`config.mk`:
```
export PLATFORM = ihp-sg13g2
export DESIGN_NAME = softmax_result_drain
export DESIGN_NICKNAME = d
export VERILOG_FILES = /design/src/rtl/softmax_result_drain.sv
export SDC_FILE = /design/constraint.sdc
export NUM_CORES = 1
export LEC_CHECK = 0
export BUFFER_PORTS_ARGS = -buffer_cell sg13g2_buf_2
export CORE_MARGIN = 20
export CORE_UTILIZATION = 55
export CTS_CLUSTER_DIAMETER = 120
export DETAILED_ROUTE_END_ITERATION = 10
export GPL_ROUTABILITY_DRIVEN = 1
export PLACE_DENSITY = 0.76
export SLEW_MARGIN = 5
export SYNTH_ARGS = -nofsm -noshare
export SYNTH_HDL_FRONTEND = slang
export SYNTH_SLANG_ARGS = --single-unit
```
`constraint.sdc`:
```
create_clock -name clk -period 2 [get_ports clk]
set_input_delay 0.1 -clock clk [delete_from_list [all_inputs] [get_ports clk]]
set_output_delay 0.1 -clock clk [all_outputs]
set_load 0.01 [all_outputs]
```
`src/rtl/softmax_result_drain.sv`:
```
// ============================================================================
//  Module   : softmax_result_drain
//  Purpose  : Buffers softmax probability vectors with their argmax and drains
//             each one as a word-serial valid/ready frame ending in a class word.
//  Revision : 1.0  initial release
// ============================================================================
`default_nettype none

module softmax_result_drain #(
  parameter int DATA_WIDTH = 32,
  parameter int NUM_CLASS  = 2,
  parameter int DEPTH      = 4
) (
  input  logic                             clk,
  input  logic                             rst,
  input  logic [DATA_WIDTH*NUM_CLASS-1:0]  i_data,
  input  logic                             valid_in,
  output logic [DATA_WIDTH-1:0]            o_word,
  output logic                             o_valid,
  input  logic                             o_ready,
  output logic                             o_last,
  output logic                             full,
  output logic                             overflow
);

  localparam int PTR_W = $clog2(DEPTH);
  localparam int CNT_W = PTR_W + 1;
  localparam int IDX_W = $clog2(NUM_CLASS + 1);
  localparam int CLS_W = $clog2(NUM_CLASS);
  localparam logic [CNT_W-1:0] C_DEPTH    = CNT_W'(DEPTH);
  localparam logic [CNT_W-1:0] C_ONE      = CNT_W'(1);
  localparam logic [IDX_W-1:0] C_LAST_IDX = IDX_W'(NUM_CLASS - 1);

  typedef enum logic [1:0] {
    S_IDLE  = 2'd0,
    S_SEND  = 2'd1,
    S_CLASS = 2'd2
  } state_t;

  logic [DATA_WIDTH*NUM_CLASS-1:0] r_mem_vec [DEPTH];
  logic [CLS_W-1:0]                r_mem_cls [DEPTH];
  logic [PTR_W-1:0]                r_wptr, r_rptr, w_rptr_nxt;
  logic [CNT_W-1:0]                r_count;
  logic [IDX_W-1:0]                r_idx, w_idx_n;
  state_t                          r_state, w_state_n;
  logic [DATA_WIDTH-1:0]           w_word_n;
  logic                            w_valid_n, w_last_n;
  logic                            w_push, w_pop, w_hs;
  logic [CLS_W-1:0]                w_best_cls;
  logic [DATA_WIDTH-2:0]           w_best_key;

  function automatic logic [DATA_WIDTH-2:0] rank_key(input logic [DATA_WIDTH-1:0] w);
    // Negative values (including -0) collapse to the lowest rank.
    rank_key = w[DATA_WIDTH-1] ? '0 : w[DATA_WIDTH-2:0];
  endfunction

  function automatic logic [DATA_WIDTH-1:0] sel_word(
    input logic [DATA_WIDTH*NUM_CLASS-1:0] vec,
    input logic [IDX_W-1:0]                sel
  );
    sel_word = '0;
    for (int k = 0; k < NUM_CLASS; k++) begin
      if (sel == IDX_W'(k)) sel_word = vec[k*DATA_WIDTH +: DATA_WIDTH];
    end
  endfunction

  // Strict greater-than keeps the lowest index on ties.
  always_comb begin
    w_best_cls = '0;
    w_best_key = rank_key(i_data[0 +: DATA_WIDTH]);
    for (int k = 1; k < NUM_CLASS; k++) begin
      if (rank_key(i_data[k*DATA_WIDTH +: DATA_WIDTH]) > w_best_key) begin
        w_best_key = rank_key(i_data[k*DATA_WIDTH +: DATA_WIDTH]);
        w_best_cls = CLS_W'(k);
      end
    end
  end

  assign full       = (r_count == C_DEPTH);
  assign w_push     = valid_in & ~full;
  assign w_hs       = o_valid & o_ready;
  assign w_rptr_nxt = r_rptr + PTR_W'(1);

  always_comb begin
    w_state_n = r_state;
    w_idx_n   = r_idx;
    w_word_n  = o_word;
    w_valid_n = o_valid;
    w_last_n  = o_last;
    w_pop     = 1'b0;
    case (r_state)
      S_IDLE: begin
        if (r_count != '0) begin
          w_word_n  = sel_word(r_mem_vec[r_rptr], '0);
          w_valid_n = 1'b1;
          w_idx_n   = '0;
          w_state_n = S_SEND;
        end
      end
      S_SEND: begin
        if (w_hs) begin
          w_idx_n = r_idx + IDX_W'(1);
          if (r_idx == C_LAST_IDX) begin
            w_word_n  = DATA_WIDTH'(r_mem_cls[r_rptr]);
            w_last_n  = 1'b1;
            w_state_n = S_CLASS;
          end else begin
            w_word_n = sel_word(r_mem_vec[r_rptr], r_idx + IDX_W'(1));
          end
        end
      end
      S_CLASS: begin
        if (w_hs) begin
          w_pop    = 1'b1;
          w_last_n = 1'b0;
          // Next entry is already resident, so chain straight into it.
          if (r_count > C_ONE) begin
            w_word_n  = sel_word(r_mem_vec[w_rptr_nxt], '0);
            w_idx_n   = '0;
            w_state_n = S_SEND;
          end else begin
            w_valid_n = 1'b0;
            w_state_n = S_IDLE;
          end
        end
      end
      default: begin
        w_valid_n = 1'b0;
        w_last_n  = 1'b0;
        w_state_n = S_IDLE;
      end
    endcase
  end

  always_ff @(posedge clk) begin
    if (w_push) begin
      r_mem_vec[r_wptr] <= i_data;
      r_mem_cls[r_wptr] <= w_best_cls;
    end
  end

  always_ff @(posedge clk or posedge rst) begin
    if (rst) begin
      r_state  <= S_IDLE;
      r_idx    <= '0;
      r_wptr   <= '0;
      r_rptr   <= '0;
      r_count  <= '0;
      o_word   <= '0;
      o_valid  <= 1'b0;
      o_last   <= 1'b0;
      overflow <= 1'b0;
    end else begin
      r_state <= w_state_n;
      r_idx   <= w_idx_n;
      o_word  <= w_word_n;
      o_valid <= w_valid_n;
      o_last  <= w_last_n;
      if (w_push) r_wptr <= r_wptr + PTR_W'(1);
      if (w_pop)  r_rptr <= w_rptr_nxt;
      r_count <= r_count + CNT_W'(w_push) - CNT_W'(w_pop);
      if (valid_in & full) overflow <= 1'b1;
    end
  end

endmodule

`default_nettype wire

```
==> results.json, run 1 <==
{
  "outcome": "finished, final reports clean",
  "crit_required_ns": 2.19,
  "worstSkewPairLatency_ns": 0.31,
  "synth_flop_cell": "dfrbpq_1",
  "setup_ws_ns": 0.322,
  "die_w_um": 266,
  "cts_repair_resize_count": 0,
  "crit_path_end_kind": "register",
  "dpl.hpwl_mm": 40.0,
  "final_util_pct": 66.1,
  "fin_tns_setup_ns": 0,
  "synth.most_common_cell": "dfrbpq_1",
  "cap_violations": 0,
  "seq_area_frac_synth_pct": 53.3,
  "clock-sinks": 306,
  "overflow": 0,
  "leakage_nw": 1310,
  "cts.path.max_buffers": 3,
  "crit_path_start_kind": "register",
  "globalplace.congestion": 0.484,
  "slew_violations": 0,
  "clkTransAtPathRegs_ns": 0.03,
  "syn_area_per_cell_um2": 23.2,
  "dp_slack_ns": 0.280,
  "nNetsFinal": 1706,
  "fp.coreArea_um2": 50300,
  "detail_route.first_pass.iterations": 5,
  "dieArea_um2": 70800,
  "syn_area_um2": 28100,
  "grt_pass1_wl_mm": 80.0,
  "rsz0062_at_grt": "no",
  "cpPeakStageDelay_ns": 0.28,
  "ir_worst_vdd_mv": 42.9,
  "maxSlewHeadroom_pct": 83.3,
  "root_buffer": "buf_8",
  "cp_max_fo": 8,
  "fin_crit_sh_pct": 83.9,
  "clock_skew_ns": 0.00765,
  "n_fill_cell": 2237,
  "min_period_ns": 1.68,
  "drtAntennaViolNets": 0,
  "first_iter_violations": 403,
  "yosysTopAreaCellShare_pct": 53.3,
  "wl_per_cell_um": 31.9,
  "cp.arrival_ns": 1.87,
  "ys_warn_count": 1,
  "synth_top_area_cell": "dfrbpq_1",
  "drv_fanout": 0,
  "cts_tree": "built",
  "p_per_area_nw_per_um2": 801,
  "area_growth_pct": 18.3,
  "routed_via_density": 6.35,
  "tightest_slew_ns": 0.420,
  "dieHeight_um": 266,
  "start_util_pct": 55.9,
  "critPathMostFrequentCell": "nor3_1",
  "synthTopCellsByCount": "dfrbpq_1, mux2_1, buf_1",
  "rows": 59,
  "grt_pass1_vias": 11000,
  "max_freq_ghz": 0.596,
  "n_antenna_cell": 0,
  "cp_cell_sequence": "nor3_1 > nand2b_1 > nor3_1 > buf_2 > buf_1 > mux2_1",
  "cts_made_buffers": 48,
  "path_class": "register to register",
  "synth.distinct_cells": 33,
  "synthCells": 1214,
  "finalHoldViolations": 0,
  "layout-drive-gt1-share_pct": 12.1,
  "ys_seq_elements": 306,
  "grt_max_degree": 9,
  "cpMaxStageDelayCell": "nor3_1",
  "well_tap_count": 0,
  "htree_levels": 3,
  "min-delay-path-class": "primary input to register",
  "grt_util_all_layers_pct": 9.65,
  "vias": 10400,
  "synthTopCellsByArea": "dfrbpq_1, mux2_1, mux4_1",
  "io_buffers": 103,
  "io_pins": 104,
  "drc": 0,
  "setup_violations": 0,
  "drt-total-wl_mm": 52.2,
  "antenna_found_initial": 0
}
[cell families after synthesis]
kind of cell	after synthesis	share of synthesized area (%)
muxes	330	28.2
other	1	0.0258
xor gates and xnor gates	8	0.413
and+or+nand+nor	176	5.35
AOI/OAI and AO/OA	218	8.05
DFF	306	53.3
buffers and inverters	175	4.68
[what timing repair did]
item	in CTS	in global routing
hold buffers	4	2
endpoints found under the hold margin	7	2
setup buffers	0	0
[per-layer routing]
metal | GRT usage, % | up-vias | routed length, um
Metal1 | - | 5368 | -
Metal2 | 23.6 | 4810 | 27400
Metal3 | 15.8 | 214 | 23500
Metal4 | 0 | 2 | 1340
Metal5 | 0 | - | 1
[metrics by stage]
| step | power, mW | std cells | area [um2] | hold slack [ns] |
|---|---|---|---|---|
| 5_1_grt | 27.7 | 1638 | 33300 | 0.000568 |
| 6_report | 26.6 | 1638 | 33300 | 0.0307 |
| 4_1_cts | 26.7 | 1636 | 33200 | 0.00298 |
| 3_3_place_gp | 21.4 | 1582 | 31100 | 0.273 |
| 3_5_place_dp | 21.6 | 1582 | 31100 | 0.282 |
| 2_1_floorplan | 19.4 | 1473 | 30000 | 0.222 |
[flip-flops by register name, summed over array words and instances, names as in the netlist]
signal,cells
r_rptr,2
r_wptr,2
overflow,1
o_valid,1
r_state,2
r_idx,2
r_count,3
o_last,1
r_mem_cls,4
o_word,32
r_mem_vec,256
[area by class of cell]
| cell class | count | area [um2] | area share [%] |
|---|---|---|---|
| flip-flops and latches | 306 | 15000 | 45.1 |
| multi-input cells | 732 | 11800 | 35.5 |
| repair buffers | 255 | 2320 | 6.96 |
| clock buffers | 50 | 2070 | 6.23 |
| tie cells | 260 | 1890 | 5.67 |
| inverters | 35 | 191 | 0.573 |
[power by group]
part / switching [mW] / internal [mW]
Sequential: 1.29 / 12.5
Clock: 1.77 / 3.30
Combinational: 3.11 / 4.72
[cell usage in the layout, fill, tap and decap left out, drive strengths merged, types with 3 or more instances in the layout]
cell type    netlist  layout
a21o              42      42
a21oi             48      48
a221oi             9       9
a22oi             48      48
and2               6       6
buf              140     299
dfrbpq           306     306
dlygate4sd3        0       6
inv               35      35
mux2             233     233
mux4              97      97
nand2             77      77
nand2b            29      29
nand3             17      17
nand4              3       3
nor2               8       8
nor2b              9       9
nor3               9       9
nor4               4       4
o21ai             71      71
or2                5       5
or3                3       3
tiehi              1     260
xnor2              6       6
[worst paths after layout]
kind | startpoint | to | slack, ns | depth (start not counted)
max | r_count[1] | r_mem_vec[0][54] | 0.32 | 6
min | i_data[23] | r_mem_vec[0][23] | 0.03 | 2
max reg2reg | r_count[1] | r_mem_vec[0][54] | 0.32 | 6
min reg2reg | overflow | overflow | 0.28 | 1
max in group asynchronous | rst | o_word[10] | 1.23 | 4
min in group asynchronous | rst | r_wptr[1] | 0.25 | 2
[critical path, delay by kind of cell, from the launching register on]
family	cells	cell delay (ns)
muxes	1	0.22
buffers and inverters	2	0.53
DFF	1	0.25
and+or+nand+nor	3	0.55
Power figures use the tool's default switching activity.
==> inputs of run 2 (changes only) <==
- clock period: 2 -> 1.6 ns (I/O delays scaled with it)
==> results.json, run 2 (synthesis results as in run 1) <==
{
  "outcome": "finished, final reports clean",
  "setup_violations": 0,
  "n_fill_cell": 2168,
  "root_buffer": "buf_8",
  "grt_pass1_vias": 11400,
  "ir_worst_vdd_mv": 11.0,
  "drc": 0,
  "crit_path_start_kind": "primary input",
  "dieHeight_um": 266,
  "crit_required_ns": 1.80,
  "stdcell_area_um2": 34100,
  "leakage_nw": 1290,
  "hp-start": "i_data[45]",
  "grt_pass1_wl_mm": 83.6,
  "dieArea_um2": 70800,
  "n_antenna_cell": 0,
  "min_period_ns": 1.55,
  "cp_max_fo": 4,
  "overflow": 0,
  "hold_depth": 2,
  "start_util_pct": 55.9,
  "slew_violations": 0,
  "io_buffers": 103,
  "routed_via_density": 6.41,
  "first_iter_violations": 574,
  "well_tap_count": 0,
  "cpMaxStageDelayCell": "dlygate4sd3_1",
  "detail_route.first_pass.iterations": 4,
  "path_class": "primary input to register",
  "crit_path_end_kind": "register",
  "top_register": "r_mem_vec",
  "fp.coreArea_um2": 50300,
  "cap_violations": 0,
  "p_int_mw": 25.9,
  "globalplace.congestion": 0.480,
  "worstSkewPairLatency_ns": 0.31,
  "power_switching_mw": 7.96,
  "cts.path.max_buffers": 3,
  "final_cell_mix": "dfrbpq_1, tiehi, mux2_1",
  "maxSlewHeadroom_pct": 86.9,
  "cp.arrival_ns": 1.74,
  "clock_skew_ns": 0.00470,
  "place_area_um2": 31500,
  "p_comb_share_pct": 30.4,
  "drt-total-wl_mm": 54.9,
  "antenna_found_initial": 0,
  "dpl.hpwl_mm": 41.4,
  "p_seq_share_pct": 50.7,
  "area_growth_pct": 21.2,
  "clkTransAtPathRegs_ns": 0.03,
  "max_freq_ghz": 0.647,
  "hold_ws_ns": 0.0173,
  "min-delay-path-class": "primary input to register",
  "rr_endpoint": "o_word[21]",
  "cts_tree": "built",
  "vias": 10800,
  "io_pins": 104,
  "tightest_slew_ns": 0.329,
  "fin_crit_sh_pct": 96.7,
  "wl_per_cell_um": 32.7,
  "p_clk_share_pct": 18.8,
  "drv_fanout": 0,
  "clock-sinks": 306,
  "p_per_area_nw_per_um2": 994,
  "cts_made_buffers": 48,
  "die_w_um": 266,
  "drtAntennaViolNets": 0,
  "reg2reg_slack_ns": 0.10,
  "rows": 59,
  "largest_reg_flops": 256,
  "htree_levels": 3,
  "reg2regPathDepth": 8,
  "largestRegisters": "r_mem_vec: 256 flops, o_word: 32 flops, r_mem_cls: 4 flops",
  "hold_end": "r_mem_vec[0][45]",
  "timing.rr.start": "r_state[1]",
  "layout-drive-gt1-share_pct": 14.2,
  "cp_cell_sequence": "dlygate4sd3_1 > buf_2 > inv_1 > o21ai_1 > o21ai_1 > nand4_1 > nor4_1 > and4_1 > a221oi_1 > buf_2 > mux2_1",
  "grt_util_all_layers_pct": 10.1,
  "grt_max_degree": 9,
  "cpPeakStageDelay_ns": 0.36,
  "power.share.switching_pct": 23.5,
  "final_common_cell": "dfrbpq_1",
  "nNetsFinal": 1750,
  "finalHoldViolations": 0
}
[run 2: changes by cell type in the layout (fill, tap and decap cells not counted)]
cell,before,now
nor2b_1,9,7
buf_2,131,156
buf_1,103,82
buf_4,8,11
dlygate4sd3_1,6,32
nor2b_2,0,2
buf_8,16,27
[run 2: worst max-delay path by stage]
| stage | startpoint | endpoint | slack, ns | cells past startpoint |
|---|---|---|---|---|
| global route | i_data[22] | r_mem_cls[0] | -0.009 | 11 |
| detailed placement | i_data[31] | r_mem_cls[3] | -0.14 | 9 |
| finish | i_data[22] | r_mem_cls[3] | 0.05 | 11 |
| global placement | i_data[31] | r_mem_cls[3] | -0.07 | 9 |
| CTS | i_data[10] | r_mem_cls[3] | 0.01 | 10 |
| floorplan | r_rptr[1] | o_word[29] | 0.20 | 7 |
[run 2: cell type report]
| type | instances | area, um2 | share of cell area (%) |
|---|---|---|---|
| repair buffers | 299 | 3120 | 9.15 |
| flip-flops and latches | 306 | 15000 | 44.0 |
| tie cells | 260 | 1890 | 5.54 |
| clock buffers | 50 | 2070 | 6.08 |
| multi-input cells | 732 | 11800 | 34.7 |
| inverters | 35 | 191 | 0.559 |
[run 2: per-stage QoR]
stage / util, % / setup TNS, ns / power (mW) / instances / setup slack [ns]
4_1_cts: 67.4 / 0 / 33.8 / 1670 / 0.0144
6_report: 67.7 / 0 / 33.9 / 1682 / 0.0535
3_3_place_gp: 62.5 / -0.278 / 27.1 / 1598 / -0.0748
5_1_grt: 67.7 / -0.0179 / 35.1 / 1682 / -0.00855
2_1_floorplan: - / 0 / 24.2 / 1473 / 0.198
3_5_place_dp: 62.5 / -0.539 / 27.4 / 1598 / -0.138
[run 2: layer usage]
layer   global-route usage, %  part of all wire (%)  up-vias  wire (um)
Metal4                 0.0430                   2.3        2       1280
Metal3                   16.1                    44      259      24200
Metal2                   25.2                    54     5051      29500
Metal5                      0                 0.018        -         10
Metal1                      -                     -     5472          -
[run 2: power by group through the flow]
stage	sequential, mW	combinational [mW]	clock (mW)
4_1_cts	17.2	10.3	6.38
2_1_floorplan	16.6	7.58	0
3_3_place_gp	17.1	9.96	0
3_5_place_dp	17.2	10.2	0
6_report	17.2	10.3	6.38
5_1_grt	17.5	11.0	6.64
[run 2: timing repair]
| action | in CTS | in global routing |
|---|---|---|
| hold buffers | 22 | 10 |
| setup buffers | 0 | 2 |
| gates resized for setup | 0 | 3 |
| hold endpoints to repair | 47 | 12 |
| setup endpoints to repair | 0 | 54 |
[run 2: worst max-delay path, delay by kind of cell]
kind	cells	cell delay [ns]
multiplexers	1	0.11
AO/OA/AOI/OAI	3	0.34
buffers and inverters	4	0.69
AND/OR/NAND/NOR	3	0.53
==> inputs of run 3 (changes only) <==
- clock period: 1.6 -> 1.9 ns (I/O delays scaled with it)
==> results.json, run 3 (synthesis results as in run 1) <==
{
  "outcome": "finished, final reports clean",
  "grt_max_degree": 9,
  "p_clk_share_pct": 18.8,
  "drtAntennaViolNets": 0,
  "timing.rr.start": "r_count[1]",
  "dieHeight_um": 266,
  "cap_violations": 0,
  "p_seq_share_pct": 51.4,
  "fin_crit_sh_pct": 85.5,
  "vias": 10400,
  "max_freq_ghz": 0.615,
  "power_switching_mw": 6.57,
  "drc": 0,
  "hold_depth": 3,
  "crit_path_end_kind": "register",
  "globalplace.congestion": 0.484,
  "dpl.hpwl_mm": 41.0,
  "nNetsFinal": 1716,
  "leakage_nw": 1300,
  "reg2reg_slack_ns": 0.27,
  "ir_worst_vdd_mv": 18.9,
  "fp.coreArea_um2": 50300,
  "reg2regPathDepth": 6,
  "finalHoldViolations": 0,
  "area_growth_pct": 19.3,
  "tightest_slew_ns": 0.543,
  "setup_violations": 0,
  "path_class": "register to register",
  "fin_tns_setup_ns": 0,
  "rows": 59,
  "start_util_pct": 55.9,
  "grt_pass1_vias": 11000,
  "p_int_mw": 21.7,
  "antenna_found_initial": 0,
  "cts.path.max_buffers": 3,
  "clock_skew_ns": 0.00630,
  "largestRegisters": "r_mem_vec: 256 flops, o_word: 32 flops, r_mem_cls: 4 flops",
  "die_w_um": 266,
  "hp-start": "i_data[61]",
  "drt-total-wl_mm": 53.3,
  "routed_via_density": 6.33,
  "cts_made_buffers": 48,
  "io_pins": 104,
  "htree_levels": 3,
  "clkTransAtPathRegs_ns": 0.03,
  "top_register": "r_mem_vec",
  "worstSkewPairLatency_ns": 0.31,
  "min-delay-path-class": "primary input to register",
  "io_buffers": 103,
  "crit_required_ns": 2.09,
  "grt_util_all_layers_pct": 9.80,
  "power.share.switching_pct": 23.3,
  "crit_path_start_kind": "register",
  "final_cell_mix": "dfrbpq_1, tiehi, mux2_1",
  "cp.arrival_ns": 1.81,
  "layout-drive-gt1-share_pct": 12.5,
  "hold_ws_ns": 0.0261,
  "largest_reg_flops": 256,
  "grt_pass1_wl_mm": 80.7,
  "multi_input_area_um2": 11800,
  "overflow": 0,
  "n_fill_cell": 2243,
  "root_buffer": "buf_8",
  "dieArea_um2": 70800,
  "rr_endpoint": "r_mem_vec[0][3]",
  "p_comb_share_pct": 29.8,
  "rsz0062_at_grt": "no",
  "hold_end": "r_mem_vec[3][61]",
  "first_iter_violations": 485,
  "drv_fanout": 0,
  "maxSlewHeadroom_pct": 78.4,
  "p_per_area_nw_per_um2": 841,
  "final_common_cell": "dfrbpq_1",
  "cp_max_fo": 8,
  "n_antenna_cell": 0,
  "final_util_pct": 66.7,
  "clock-sinks": 306,
  "detail_route.first_pass.iterations": 4,
  "seq_area_um2": 15000,
  "min_period_ns": 1.63,
  "well_tap_count": 0,
  "wl_per_cell_um": 32.3,
  "cts_tree": "built",
  "slew_violations": 0
}
==> run 3: cell type report <==
class / instances / share of cell area, %
Multi-Input combinational cell: 732 / 35.2
Inverter: 35 / 0.568
Sequential cell: 306 / 44.7
Clock buffer: 50 / 6.17
Tie cell: 260 / 5.62
Timing Repair Buffer: 265 / 7.79
==> run 3: power groups by stage <==
stage	clock network (mW)	logic, mW	registers (mW)
after CTS	5.34	8.41	14.5
final	5.31	8.40	14.5
after floorplan	0	6.39	14.0
after global placement	0	8.16	14.5
after detailed placement	0	8.34	14.6
after global routing	5.57	8.99	14.8
==> run 3: stage by stage <==
stage	area [um2]	power, mW	setup WS, ns	instances
after floorplan	30000	20.4	0.498	1473
after global placement	31300	22.6	0.220	1586
after detailed placement	31300	22.9	0.217	1586
after CTS	33500	28.3	0.237	1642
after global routing	33600	29.4	0.0999	1648
final	33600	28.2	0.275	1648
==> run 3: repair_timing <==
| action | in CTS | in global routing |
|---|---|---|
| hold endpoints to repair | 10 | 10 |
| setup endpoints to repair | 0 | 0 |
| hold buffers | 6 | 6 |
| setup buffers | 0 | 0 |
| resized for setup | 0 | 0 |
==> run 3: routing by layer <==
layer | up-vias | routed length (um) | GRT usage (%)
Metal5 | - | 0 | 0
Metal4 | 0 | 1130 | 0.0430
Metal3 | 193 | 23800 | 15.9
Metal2 | 4850 | 28300 | 24.1
Metal1 | 5384 | - | -
==> run 3: worst max path at each step <==
stage	start	slack, ns	endpoint	depth (start not counted)
6_report	r_count[1]	0.27	r_mem_vec[0][3]	6
5_1_grt	o_valid	0.1	o_word[25]	10
4_1_cts	o_valid	0.24	o_word[10]	9
3_5_place_dp	i_data[63]	0.22	r_mem_cls[2]	10
3_3_place_gp	i_data[63]	0.22	r_mem_cls[0]	10
2_1_floorplan	r_rptr[1]	0.50	o_word[29]	7
==> run 3: worst max-delay path: stages, from the launching register on <==
cell and delay, ns:
dfrbpq_1 0.25, nor3_1 0.12, nand2b_1 0.15, nor3_1 0.45, buf_8 0.22, buf_1 0.13
mux2_1 0.18
